This run uses the ASAP7 PDK with modified .lib files. The gates' delay, capacitance and power values were changed, so the results differ from those of the original ASAP7. The other PDK files (.lef, .gds, wire RC) are unchanged.

--- src/rtl/seg7_bcd_scan_driver.sv ---
// Binary-to-BCD converter (shift-add-3) feeding a multiplexed
// common-anode 7-segment scanner with leading-zero blanking.
module seg7_bcd_scan_driver #(
    parameter int SCAN_DIV = 50000,
    parameter bit BLANK_LZ = 1'b1
) (
    input  logic        CLK,
    input  logic        RST,
    input  logic [7:0]  BIN,
    output logic [11:0] BCD,
    output logic        BCDVALID,
    output logic [6:0]  SEG7OUT,
    output logic [3:0]  SEG7COM
);

    localparam logic [1:0] ST_IDLE  = 2'd0;
    localparam logic [1:0] ST_SHIFT = 2'd1;
    localparam logic [1:0] ST_DONE  = 2'd2;

    localparam int PW = (SCAN_DIV > 2) ? $clog2(SCAN_DIV) : 1;
    localparam logic [PW-1:0] PRE_MAX = PW'(SCAN_DIV - 1);

    logic [1:0]    state;
    logic [7:0]    sreg;
    logic [11:0]   scratch;
    logic [11:0]   corr;
    logic [2:0]    iter;

    logic [PW-1:0] pre;
    logic [1:0]    idx;
    logic          gap;

    logic [3:0]    nib;
    logic          blank;
    logic [3:0]    com_sel;

    function automatic logic [3:0] add3(input logic [3:0] n);
        return (n >= 4'd5) ? n + 4'd3 : n;
    endfunction

    function automatic logic [6:0] enc(input logic [3:0] n);
        logic [6:0] s;
        case (n)
            4'd0:    s = 7'h40;
            4'd1:    s = 7'h79;
            4'd2:    s = 7'h24;
            4'd3:    s = 7'h30;
            4'd4:    s = 7'h19;
            4'd5:    s = 7'h12;
            4'd6:    s = 7'h02;
            4'd7:    s = 7'h78;
            4'd8:    s = 7'h00;
            4'd9:    s = 7'h10;
            default: s = 7'h7F;
        endcase
        return s;
    endfunction

    always_comb begin
        corr = {add3(scratch[11:8]), add3(scratch[7:4]), add3(scratch[3:0])};
    end

    always_ff @(posedge CLK or posedge RST) begin
        if (RST) begin
            state    <= ST_IDLE;
            sreg     <= 8'd0;
            scratch  <= 12'd0;
            iter     <= 3'd0;
            BCD      <= 12'h000;
            BCDVALID <= 1'b0;
        end else begin
            BCDVALID <= 1'b0;
            case (state)
                ST_IDLE: begin
                    sreg    <= BIN;
                    scratch <= 12'd0;
                    iter    <= 3'd0;
                    state   <= ST_SHIFT;
                end
                ST_SHIFT: begin
                    // hundreds never exceeds 2 for 8-bit input, so corr[11] is always 0
                    scratch <= {corr[10:0], sreg[7]};
                    sreg    <= {sreg[6:0], 1'b0};
                    iter    <= iter + 3'd1;
                    if (iter == 3'd7)
                        state <= ST_DONE;
                end
                ST_DONE: begin
                    BCD      <= scratch;
                    BCDVALID <= 1'b1;
                    state    <= ST_IDLE;
                end
                default: state <= ST_IDLE;
            endcase
        end
    end

    always_ff @(posedge CLK or posedge RST) begin
        if (RST) begin
            pre <= '0;
            idx <= 2'd0;
            gap <= 1'b0;
        end else if (pre == PRE_MAX) begin
            pre <= '0;
            idx <= (idx == 2'd2) ? 2'd0 : idx + 2'd1;
            gap <= 1'b1;
        end else begin
            pre <= pre + 1'b1;
            gap <= 1'b0;
        end
    end

    always_comb begin
        nib     = BCD[3:0];
        blank   = 1'b0;
        com_sel = 4'b1110;
        case (idx)
            2'd1: begin
                nib     = BCD[7:4];
                blank   = BLANK_LZ && (BCD[11:8] == 4'd0) && (BCD[7:4] == 4'd0);
                com_sel = 4'b1101;
            end
            2'd2: begin
                nib     = BCD[11:8];
                blank   = BLANK_LZ && (BCD[11:8] == 4'd0);
                com_sel = 4'b1011;
            end
            default: begin
                nib     = BCD[3:0];
                blank   = 1'b0;
                com_sel = 4'b1110;
            end
        endcase
    end

    // gap cycle turns all commons off so the old segments never ghost onto the next digit
    always_ff @(posedge CLK or posedge RST) begin
        if (RST) begin
            SEG7COM <= 4'hF;
            SEG7OUT <= 7'h7F;
        end else if (gap) begin
            SEG7COM <= 4'hF;
            SEG7OUT <= 7'h7F;
        end else begin
            SEG7COM <= com_sel;
            SEG7OUT <= blank ? 7'h7F : enc(nib);
        end
    end

endmodule

--- config.mk ---
export PLATFORM = asap7
export DESIGN_NAME = seg7_bcd_scan_driver
export DESIGN_NICKNAME = d
export VERILOG_FILES = /design/src/rtl/seg7_bcd_scan_driver.sv
export SDC_FILE = /design/constraint.sdc
export NUM_CORES = 1
export LEC_CHECK = 0
export BUFFER_PORTS_ARGS = -buffer_cell BUFx2_ASAP7_75t_R
export CAP_MARGIN = 20
export CORE_ASPECT_RATIO = 0.5
export CORE_MARGIN = 2
export CORE_UTILIZATION = 30
export CORNER = TC
export CTS_CLUSTER_SIZE = 12
export DETAILED_ROUTE_END_ITERATION = 8
export PLACE_DENSITY = 0.51
export RECOVER_POWER = 25
export REMOVE_ABC_BUFFERS = 1
export SYNTH_ARGS = -nofsm -noshare
export SYNTH_HDL_FRONTEND = slang
export SYNTH_SLANG_ARGS = --single-unit
export TC_NLDM_LIB_FILES = /design/modified/asap7sc7p5t_AO_RVT_TT_nldm_211120.lib /design/modified/asap7sc7p5t_INVBUF_RVT_TT_nldm_220122.lib /design/modified/asap7sc7p5t_OA_RVT_TT_nldm_211120.lib /design/modified/asap7sc7p5t_SIMPLE_RVT_TT_nldm_211120.lib /design/modified/asap7sc7p5t_SEQ_RVT_TT_nldm_220123.lib
--- constraint.sdc ---
# times in ps, capacitances in fF
create_clock -name CLK -period 353 [get_ports CLK]
set_input_delay 70.6 -clock CLK [delete_from_list [all_inputs] [get_ports CLK]]
set_output_delay 70.6 -clock CLK [all_outputs]
set_load 5 [all_outputs]
--- asap7_excerpts/config.mk ---
# Some lines of asap7/config.mk
# A value set with ?= is a default, which the design's own settings replace.
export DONT_USE_CELLS          = *x1p*_ASAP7* *xp*_ASAP7*
export DONT_USE_CELLS          += SDF* ICG*
export MIN_ROUTING_LAYER       ?= M2
export MIN_CLK_ROUTING_LAYER   ?= M4
export MAX_ROUTING_LAYER       ?= M7
--- asap7_excerpts/tech.lef ---
# Some lines of asap7/lef/asap7_tech_1x_201209.lef
LAYER M1
  TYPE ROUTING ;
  DIRECTION VERTICAL ;
  PITCH 0.036 ;
  WIDTH 0.018 ;
END M1
LAYER M2
  TYPE ROUTING ;
  DIRECTION HORIZONTAL ;
  WIDTH 0.018 ;
  PITCH 0.045 0.036 ;
END M2
LAYER M3
  TYPE ROUTING ;
  DIRECTION VERTICAL ;
  PITCH 0.036 ;
  WIDTH 0.018 ;
END M3
LAYER M4
  TYPE ROUTING ;
  DIRECTION HORIZONTAL ;
  PITCH 0.048 ;
  WIDTH 0.024 ;
END M4
LAYER M5
  TYPE ROUTING ;
  DIRECTION VERTICAL ;
  PITCH 0.048 ;
  WIDTH 0.024 ;
END M5
LAYER M6
  TYPE ROUTING ;
  DIRECTION HORIZONTAL ;
  PITCH 0.064 ;
  WIDTH 0.032 ;
END M6
LAYER M7
  TYPE ROUTING ;
  DIRECTION VERTICAL ;
  PITCH 0.064 ;
  WIDTH 0.032 ;
  TYPE ROUTING ;
  DIRECTION VERTICAL ;
END M7
# Some lines of asap7/lef/asap7sc7p5t_28_R_1x_220121a.lef
SITE asap7sc7p5t
  CLASS CORE ;
  SIZE 0.054 BY 0.270 ;
END asap7sc7p5t
--- asap7_excerpts/setRC.tcl ---
# Some lines of asap7/setRC.tcl
# Resistance in kohm and capacitance in fF, per um of wire. Final timing uses extracted values instead.
set_layer_rc -layer M2 -resistance 4.62311E-02 -capacitance 1.84542E-01
set_layer_rc -layer M3 -resistance 3.63251E-02 -capacitance 1.53955E-01
set_layer_rc -layer M4 -resistance 2.03083E-02 -capacitance 1.89434E-01
set_layer_rc -layer M5 -resistance 1.93005E-02 -capacitance 1.71593E-01
set_layer_rc -layer M6 -resistance 1.18619E-02 -capacitance 1.76146E-01
set_layer_rc -layer M7 -resistance 1.25311E-02 -capacitance 1.47030E-01
set_wire_rc -signal -resistance 3.23151E-02 -capacitance 1.73323E-01
set_wire_rc -clock -resistance 5.13971E-02 -capacitance 1.44549E-01
--- asap7_excerpts/modified/cells.lib ---
/* modified .lib: these are not the original PDK's values */
/* Excerpt of the modified library that the flow read. It holds, for a selection of cell families,
   the type with the most instances after synthesis. It also covers part of the worst setup path
   after synthesis. Some of that path's arcs have their delay table, with only the index points near
   the path's slews and loads. Further tables are examples, with their first few index points only.
   Units and nominal conditions, the same in each file, are given once. Other cells, attributes and
   tables are omitted. */
/* /design/modified/asap7sc7p5t_AO_RVT_TT_nldm_211120.lib (modified) */
library (asap7sc7p5t_AO_RVT_TT_nldm_211120) {
  delay_model : table_lookup;
  capacitive_load_unit (1,ff);
  leakage_power_unit : "1pW";
  time_unit : "1ps";
  voltage_unit : "1V";
  nom_voltage : 0.7;
  lu_table_template (delay_template_7x7_x1) {
    variable_1 : input_net_transition;
    variable_2 : total_output_net_capacitance;
  }
  power_lut_template (power_template_7x7_x1) {
    variable_1 : input_transition_time;
    variable_2 : total_output_net_capacitance;
  }
  cell (AO21x1_ASAP7_75t_R) {
    area : 0.08748;
    leakage_power () {
      value : 134.68;
    }
    pin (Y) {
      direction : output;
      function : "(A1 * A2) + (B)";
      timing () {
        related_pin : "A1";
        timing_sense : positive_unate;
        timing_type : combinational;
        cell_rise (delay_template_7x7_x1) {
          index_1 ("5, 10");
          index_2 ("0.72, 1.44");
          values ( \
            "17.3334, 20.7354", \
            "18.4851, 21.8855" \
          );
        }
      }
      internal_power () {
        related_pin : "B";
        when : "(!A1 * !A2)";
        rise_power (power_template_7x7_x1) {
          index_1 ("5, 10, 20");
          index_2 ("0.72, 1.44");
          values ( \
            "0.0778254, 0.080947", \
            "0.0746222, 0.0775675", \
            "0.0714837, 0.073966" \
          );
        }
      }
    }
    pin (A1) {
      direction : input;
      capacitance : 0.617188;
    }
    pin (A2) {
      direction : input;
      capacitance : 0.632722;
    }
    pin (B) {
      direction : input;
      capacitance : 0.633518;
    }
  }
}
/* /design/modified/asap7sc7p5t_INVBUF_RVT_TT_nldm_220122.lib (modified) */
library (asap7sc7p5t_INVBUF_RVT_TT_nldm_211120) {
  lu_table_template (delay_template_7x7_x1) {
    variable_1 : input_net_transition;
    variable_2 : total_output_net_capacitance;
  }
  cell (BUFx2_ASAP7_75t_R) {
    area : 0.0729;
    leakage_power () {
      value : 196.453;
    }
    pin (Y) {
      direction : output;
      function : "A";
    }
    pin (A) {
      direction : input;
      capacitance : 0.603735;
    }
  }
  cell (BUFx3_ASAP7_75t_R) {
    area : 0.08748;
    pin (Y) {
      direction : output;
      function : "A";
      timing () {
        related_pin : "A";
        timing_sense : positive_unate;
        timing_type : combinational;
        cell_fall (delay_template_7x7_x1) {
          index_1 ("5, 10, 20, 40");
          index_2 ("2.88, 5.76, 11.52");
          values ( \
            "21.6967, 26.0192, 33.6667", \
            "23.6514, 27.9721, 35.6456", \
            "27.8719, 32.1687, 39.6475", \
            "35.1412, 39.5806, 47.2826" \
          );
        }
      }
    }
    pin (A) {
      direction : input;
      capacitance : 0.711437;
    }
  }
  cell (INVx1_ASAP7_75t_R) {
    area : 0.04374;
    leakage_power () {
      value : 74.1803;
    }
    pin (Y) {
      direction : output;
      function : "!A";
      timing () {
        related_pin : "A";
        timing_sense : negative_unate;
        timing_type : combinational;
        cell_rise (delay_template_7x7_x1) {
          index_1 ("5, 10, 20");
          index_2 ("0.72, 1.44, 2.88");
          values ( \
            "4.48965, 6.39681, 10.1241", \
            "5.65458, 7.55034, 11.2534", \
            "7.53558, 9.92459, 13.757" \
          );
        }
      }
    }
    pin (A) {
      direction : input;
      capacitance : 0.77491;
    }
  }
}
/* /design/modified/asap7sc7p5t_OA_RVT_TT_nldm_211120.lib (modified) */
library (asap7sc7p5t_OA_RVT_TT_nldm_211120) {
  lu_table_template (delay_template_7x7_x1) {
    variable_1 : input_net_transition;
    variable_2 : total_output_net_capacitance;
  }
  cell (OA21x2_ASAP7_75t_R) {
    area : 0.10206;
    leakage_power () {
      value : 256.064;
    }
    pin (Y) {
      direction : output;
      function : "(A1 * B) + (A2 * B)";
    }
    pin (A1) {
      direction : input;
      capacitance : 0.599059;
    }
    pin (A2) {
      direction : input;
      capacitance : 0.631682;
    }
    pin (B) {
      direction : input;
      capacitance : 0.618466;
    }
  }
  cell (OAI21x1_ASAP7_75t_R) {
    area : 0.11664;
    pin (Y) {
      direction : output;
      function : "(!A1 * !A2) + (!B)";
      timing () {
        related_pin : "A2";
        timing_sense : negative_unate;
        timing_type : combinational;
        cell_rise (delay_template_7x7_x1) {
          index_1 ("20, 40");
          index_2 ("0.72, 1.44");
          values ( \
            "9.34448, 11.3577", \
            "11.7288, 14.1319" \
          );
        }
      }
    }
    pin (A1) {
      direction : input;
      capacitance : 1.20139;
    }
    pin (A2) {
      direction : input;
      capacitance : 1.0287;
    }
    pin (B) {
      direction : input;
      capacitance : 1.35075;
    }
  }
}
/* /design/modified/asap7sc7p5t_SIMPLE_RVT_TT_nldm_211120.lib (modified) */
library (asap7sc7p5t_SIMPLE_RVT_TT_nldm_211120) {
  lu_table_template (delay_template_7x7_x1) {
    variable_1 : input_net_transition;
    variable_2 : total_output_net_capacitance;
  }
  power_lut_template (power_template_7x7_x1) {
    variable_1 : input_transition_time;
    variable_2 : total_output_net_capacitance;
  }
  cell (AND3x1_ASAP7_75t_R) {
    area : 0.08748;
    leakage_power () {
      value : 99.7524;
    }
    pin (Y) {
      direction : output;
      function : "(A * B * C)";
      timing () {
        related_pin : "A";
        timing_sense : positive_unate;
        timing_type : combinational;
        cell_rise (delay_template_7x7_x1) {
          index_1 ("5, 10, 20");
          index_2 ("0.72, 1.44");
          values ( \
            "15.7703, 18.4936", \
            "16.7033, 19.4607", \
            "18.7669, 21.445" \
          );
        }
      }
    }
    pin (A) {
      direction : input;
      capacitance : 0.790272;
    }
    pin (B) {
      direction : input;
      capacitance : 0.74104;
    }
    pin (C) {
      direction : input;
      capacitance : 0.740069;
    }
  }
  cell (MAJx2_ASAP7_75t_R) {
    area : 0.13122;
    leakage_power () {
      value : 232.036;
    }
    pin (Y) {
      direction : output;
      function : "(A * B) + (A * C) + (B * C)";
      timing () {
        related_pin : "A";
        timing_sense : positive_unate;
        timing_type : combinational;
        cell_rise (delay_template_7x7_x1) {
          index_1 ("5, 10");
          index_2 ("1.44, 2.88, 5.76");
          values ( \
            "20.9342, 24.649, 30.9563", \
            "22.3593, 26.0666, 32.3736" \
          );
        }
      }
    }
    pin (A) {
      direction : input;
      capacitance : 0.633475;
    }
    pin (B) {
      direction : input;
      capacitance : 1.19537;
    }
    pin (C) {
      direction : input;
      capacitance : 1.01655;
    }
  }
  cell (NAND2x1_ASAP7_75t_R) {
    area : 0.08748;
    leakage_power () {
      value : 144.152;
    }
    pin (Y) {
      direction : output;
      function : "(!A) + (!B)";
      timing () {
        related_pin : "A";
        timing_sense : negative_unate;
        timing_type : combinational;
        cell_rise (delay_template_7x7_x1) {
          index_1 ("5, 10");
          index_2 ("0.72, 1.44");
          values ( \
            "8.19791, 10.5396", \
            "9.55307, 11.9717" \
          );
        }
      }
      internal_power () {
        related_pin : "B";
        rise_power (power_template_7x7_x1) {
          index_1 ("5, 10, 20");
          index_2 ("0.72, 1.44");
          values ( \
            "0.269514, 0.280235", \
            "0.258911, 0.267311", \
            "0.248422, 0.254813" \
          );
        }
      }
    }
    pin (A) {
      direction : input;
      capacitance : 1.02979;
    }
    pin (B) {
      direction : input;
      capacitance : 1.02994;
    }
  }
  cell (NOR2x1_ASAP7_75t_R) {
    area : 0.08748;
    leakage_power () {
      value : 154.278;
    }
    pin (Y) {
      direction : output;
      function : "(!A * !B)";
      timing () {
        related_pin : "A";
        timing_sense : negative_unate;
        timing_type : combinational;
        cell_rise (delay_template_7x7_x1) {
          index_1 ("5, 10");
          index_2 ("0.72, 1.44");
          values ( \
            "7.50189, 9.76969", \
            "8.71725, 11.003" \
          );
        }
      }
    }
    pin (A) {
      direction : input;
      capacitance : 1.27173;
    }
    pin (B) {
      direction : input;
      capacitance : 1.29182;
    }
  }
  cell (OR3x1_ASAP7_75t_R) {
    area : 0.08748;
    leakage_power () {
      value : 113.604;
    }
    pin (Y) {
      direction : output;
      function : "(A) + (B) + (C)";
    }
    pin (A) {
      direction : input;
      capacitance : 0.697981;
    }
    pin (B) {
      direction : input;
      capacitance : 0.652613;
    }
    pin (C) {
      direction : input;
      capacitance : 0.652951;
    }
  }
  cell (OR4x1_ASAP7_75t_R) {
    area : 0.10206;
    pin (Y) {
      direction : output;
      function : "(A) + (B) + (C) + (D)";
      timing () {
        related_pin : "D";
        timing_sense : positive_unate;
        timing_type : combinational;
        cell_fall (delay_template_7x7_x1) {
          index_1 ("20, 40, 80");
          index_2 ("1.44, 2.88");
          values ( \
            "50.6086, 58.2613", \
            "54.5529, 62.167", \
            "60.3809, 68.2969" \
          );
        }
      }
    }
    pin (A) {
      direction : input;
      capacitance : 0.703487;
    }
    pin (B) {
      direction : input;
      capacitance : 0.651189;
    }
    pin (C) {
      direction : input;
      capacitance : 0.646377;
    }
    pin (D) {
      direction : input;
      capacitance : 0.669334;
    }
  }
  cell (TIEHIx1_ASAP7_75t_R) {
    area : 0.04374;
    leakage_power () {
      value : 1.70106;
    }
    pin (H) {
      direction : output;
      function : "1";
    }
  }
  cell (XNOR2x2_ASAP7_75t_R) {
    area : 0.16038;
    leakage_power () {
      value : 236.537;
    }
    pin (Y) {
      direction : output;
      function : "(A * B) + (!A * !B)";
      timing () {
        related_pin : "A";
        timing_sense : positive_unate;
        timing_type : combinational;
        when : "B";
        cell_rise (delay_template_7x7_x1) {
          index_1 ("5, 10");
          index_2 ("1.44, 2.88");
          values ( \
            "15.6409, 18.2805", \
            "16.4655, 19.1048" \
          );
        }
      }
    }
    pin (A) {
      direction : input;
      capacitance : 1.01156;
    }
    pin (B) {
      direction : input;
      capacitance : 0.977962;
    }
  }
}
/* /design/modified/asap7sc7p5t_SEQ_RVT_TT_nldm_220123.lib (modified) */
library (asap7sc7p5t_SEQ_RVT_TT_nldm_220123) {
  lu_table_template (delay_template_7x7) {
    variable_1 : input_net_transition;
    variable_2 : total_output_net_capacitance;
  }
  power_lut_template (passive_power_template_7x1) {
    variable_1 : input_transition_time;
  }
  cell (DFFASRHQNx1_ASAP7_75t_R) {
    area : 0.37908;
    leakage_power () {
      value : 352.037;
    }
    pin (QN) {
      direction : output;
      function : "IQN";
      timing () {
        related_pin : "CLK";
        timing_sense : non_unate;
        timing_type : rising_edge;
        cell_fall (delay_template_7x7) {
          index_1 ("5, 10");
          index_2 ("2.88, 5.76");
          values ( \
            "77.2985, 92.7421", \
            "79.2872, 94.7307" \
          );
        }
      }
    }
    pin (CLK) {
      direction : input;
      capacitance : 0.666575;
      internal_power () {
        when : "(!D * !RESETN * !SETN * !QN)";
        rise_power (passive_power_template_7x1) {
          index_1 ("5, 10");
          values ( \
            "0.331097, 0.327494" \
          );
        }
      }
    }
    pin (D) {
      direction : input;
      capacitance : 0.808818;
    }
    pin (RESETN) {
      direction : input;
      capacitance : 1.0653;
    }
    pin (SETN) {
      direction : input;
      capacitance : 1.55441;
    }
    ff (IQN,IQNN) {
      clear : "!SETN";
      clocked_on : "CLK";
      next_state : "!D";
      preset : "!RESETN";
    }
  }
}
# results with the modified .lib
# Cells and area after synthesis, for the excerpt's cell types
# synth_cells_by_type
cell_type	n	total_area_um2
DFFASRHQNx1	67	25.398
INVx1	49	2.143
NAND2x1	29	2.537
AO21x1	25	2.187
OA21x2	19	1.939
OR3x1	18	1.575
BUFx2	17	1.239
AND3x1	12	1.050
NOR2x1	12	1.050
OAI21x1	9	1.050
XNOR2x2	6	0.962
OR4x1	6	0.612
MAJx2	1	0.131
BUFx3	1	0.087
TIEHIx1	1	0.044
other types (13)	64	7.684
all cells	336	49.689

# Cell delays on the worst setup path before layout
# OpenSTA, ideal clock, no wires.
# synth_launch
kind	register -> register
launch_clk_at_ps	0.0
# synth_arcs
cell_type	arc	edges	input_slew_ps	fanout	load_cap_fF	arc_delay_ps	out_arrival_ps
DFFASRHQNx1	CLK to QN	rise to fall	0.0	5	4.25	82.7	82.7
OR5x1	A to Y	fall to fall	53.9	4	3.20	71.1	153.7
OR4x1	C to Y	fall to fall	39.4	1	0.71	49.6	203.3
BUFx3	A to Y	fall to fall	16.8	8	6.44	31.7	235.0
OR4x1	D to Y	fall to fall	21.9	2	2.03	54.1	289.2
OAI21x1	A2 to Y	fall to rise	27.8	1	0.43	9.4	298.5
OA211x2	B to Y	rise to rise	14.2	1	0.81	18.0	316.6
# synth_path_end
arrival_ps	316.6
required_time_ps	331.5
setup_slack_ps	14.9

# results with the modified .lib
==> flow_metrics.env <==
export IMPL_outcome="complete, no violations"
export IMPL_syn_area_um2=49.7
export IMPL_n_antenna_cell=0
export IMPL_vias_per_cell=6.35
export IMPL_sw_frac_of_total_pct=34.7
export IMPL_maxSlewViolCount=0
export IMPL_grt_pass1_vias=2981
export IMPL_finalClockSkew_ps=6.43
export IMPL_max_freq_mhz=2930
export IMPL_slew_limit_headroom_pct=21.2
export IMPL_placed_area_um2=56.9
export IMPL_numCtsBuffers=9
export IMPL_grt_max_degree=31
export IMPL_stdcell_count=513
export IMPL_critPathMaxStageDelay_ps=87
export IMPL_cp_slowest_cell="DFFASRHQNx1"
export IMPL_async_flop_share_pct=100
export IMPL_vias=3258
export IMPL_grt_overflow=0
export IMPL_period_share_pct=96.8
export IMPL_nNetsFinal=452
export IMPL_period_needed_ps=342
export IMPL_routabilityCongestion=0.528
export IMPL_rrSetupSlack_ps=11
export IMPL_num_rows=33
export IMPL_cpLargestDelayFamily="simple AND/OR/NAND/NOR gates"
export IMPL_arrival_ps=402
export IMPL_route_m4_wl_um=42
export IMPL_routed_wl_m3_um=440
export IMPL_syn_to_final_growth_pct=18.2
export IMPL_synth_top_area_cell="DFFASRHQNx1"
export IMPL_p_comb_share_pct=24.6
export IMPL_synth_area_leaders="DFFASRHQNx1, NAND2x1, AO21x1"
export IMPL_dpl_hpwl_um=666
export IMPL_die_x_um=22.2
export IMPL_criticalPathCategory="flip-flop to flip-flop"
export IMPL_seq_power_share_pct=38.8
export IMPL_synth_cell_types=28
export IMPL_placed_cells=497
export IMPL_cts_resized=0
export IMPL_start_util_pct=30.7
export IMPL_path_common_cell="OR4x1"
export IMPL_layout_common_cells="TIEHIx1, DFFASRHQNx1, INVx1"
export IMPL_core_area_um2=162
export IMPL_dieArea_um2=291
export IMPL_synth_flop_cell="DFFASRHQNx1"
export IMPL_drc=0
export IMPL_synth_warnings=1
export IMPL_p_leak_nw=54.2
export IMPL_ys_seq_area_share_pct=51.1
export IMPL_m2_length_um=405
export IMPL_drive_gt1_share_pct=27.3
export IMPL_clk_latency_ps=79
export IMPL_endpoint_kind="flip-flop"
export IMPL_holdBufCountCts=0
export IMPL_rsz0062_at_grt="no"
export IMPL_finish_utilization_pct=36.3
export IMPL_worstMarginPinSlew_ps=252
export IMPL_root_buffer="BUFx4"
export IMPL_wl_per_cell_um=1.79
export IMPL_yosysTopAreaCellShare_pct=51.1
export IMPL_grt_pass1_wl_um=1500
export IMPL_fillers=836
export IMPL_grt_use_total_pct=4.02
export IMPL_internal_power_uw=417
export IMPL_drtIter0Drc=64
export IMPL_cts_setup_buffers=0
export IMPL_worstPathMaxFanout=8
export IMPL_ant_nets=0
export IMPL_crit_path_cell_trace="OR5x1 -> OR4x1 -> OR4x1 -> OAI21x1 -> OA211x2"
export IMPL_cp_required_ps=413
export IMPL_cts_sinks=67
export IMPL_setup_violations=0
export IMPL_vdd_drop_max_uv=2330
export IMPL_finalHoldViolCount=0
export IMPL_netlist_instances=336
export IMPL_syn_avg_cell_area_um2=0.148
export IMPL_firstDrtPassIters=3
export IMPL_cts_tree="built"
export IMPL_fin_area_um2=58.7
export IMPL_drv_cap=0
export IMPL_ctsHtreeMaxLevel=3
export IMPL_hp_class="primary input to flip-flop"
export IMPL_clkTransAtPathRegs_ps=33
export IMPL_powerDensity_nw_per_um2=10900
export IMPL_netSwitchingPower_uw=222
export IMPL_ys_ff_latch=67
export IMPL_io_buffers=32
export IMPL_p_clk_share_pct=36.6
export IMPL_ios=34
export IMPL_fp_dieH_um=13.1
export IMPL_critPathBufInv=0
export IMPL_wl_um=919
export IMPL_start_kind="flip-flop"
export IMPL_final_common_cell="TIEHIx1"
export IMPL_clockBufferDepth=2
[cells in the mapped netlist (all sizes together), types with 3 or more instances]
master and count:
OR2 6, AND3 12, OA21 19, NOR2 12, XOR2 6, AOI21 11, OAI21 9, AO22 3
NAND2 29, INV 49, OR4 6, AO32 3, BUF 18, OA211 16, AO21 25, OAI22 5
DFFASRHQN 67, XNOR2 6, AND2 5, OR3 18, OR5 3
[worst min-delay path: stages]
cell     delay (ps)
BUFx2            17
NAND2x1           6
OA211x2          15
AOI21x1           8
[cell families (layout without fill, tap and decap cells)]
kind of cell,Yosys count,after routing,share of synthesized area (%)
DFF,67,67,51.1
AOI/OAI and AO/OA,94,94,20.7
adders and majority gates,1,1,0.264
buffers and inverters,67,111,6.98
other,1,68,0.0880
and+or+nand+nor,94,94,17.0
xor gates and xnor gates,12,12,3.87
[area by class of cell]
type	count	area [um^2]	share of cell area (%)
inverter	49	2.14	3.65
multi-input combinational	201	20.8	35.4
clock buffer	12	1.59	2.71
sequential	67	25.4	43.3
tap	66	1.92	3.28
clock inverter	4	0.321	0.546
tie	68	2.97	5.07
timing repair buffer	46	3.59	6.11
[through the flow]
stage | hold WS [ps] | power, mW | TNS [ps] | setup WS [ps]
2_1_floorplan | 63.6 | 0.376 | -102 | -22.2
3_3_place_gp | 65.7 | 0.414 | 0 | 22.2
3_5_place_dp | 65.6 | 0.414 | 0 | 19.9
4_1_cts | 8.44 | 0.645 | 0 | 11.0
5_1_grt | 9.16 | 0.660 | 0 | 2.13
6_report | 14.3 | 0.639 | 0 | 11.3
[metal layers]
layer,vias to the layer above,share of wire (%),GRT usage (%)
M7,-,0,0
M6,0,0,0
M5,0,3.4,1.18
M4,37,4.6,1.33
M3,104,48,7.68
M2,1840,44,9.46
M1,1277,-,-
[worst paths after layout]
path / cells past startpoint / startpoint / endpoint
max in group asynchronous: 3 / RST / scratch[10]
worst max-delay path: 5 / pre[2] / pre[14]
min in group asynchronous: 2 / RST / pre[2]
worst min-delay path: 4 / BIN[5] / sreg[5]
worst min register to register: 1 / sreg[2] / sreg[2]
worst max register to register: 5 / pre[2] / pre[14]
[power groups by stage]
stage               logic (mW)  registers [mW]  clock network [mW]
floorplan                0.125           0.252                   0
global placement         0.159           0.255                   0
detailed placement       0.159           0.255                   0
CTS                      0.160           0.248               0.238
global route             0.165           0.250               0.245
finish                   0.157           0.248               0.234
[registers in the layout (all words and copies together) (netlist names)]
name,flops
scratch,12
SEG7OUT,7
state,2
sreg,8
SEG7COM,3
iter,3
BCDVALID,1
BCD,12
gap,1
idx,2
pre,16
Power figures use the tool's default switching activity.
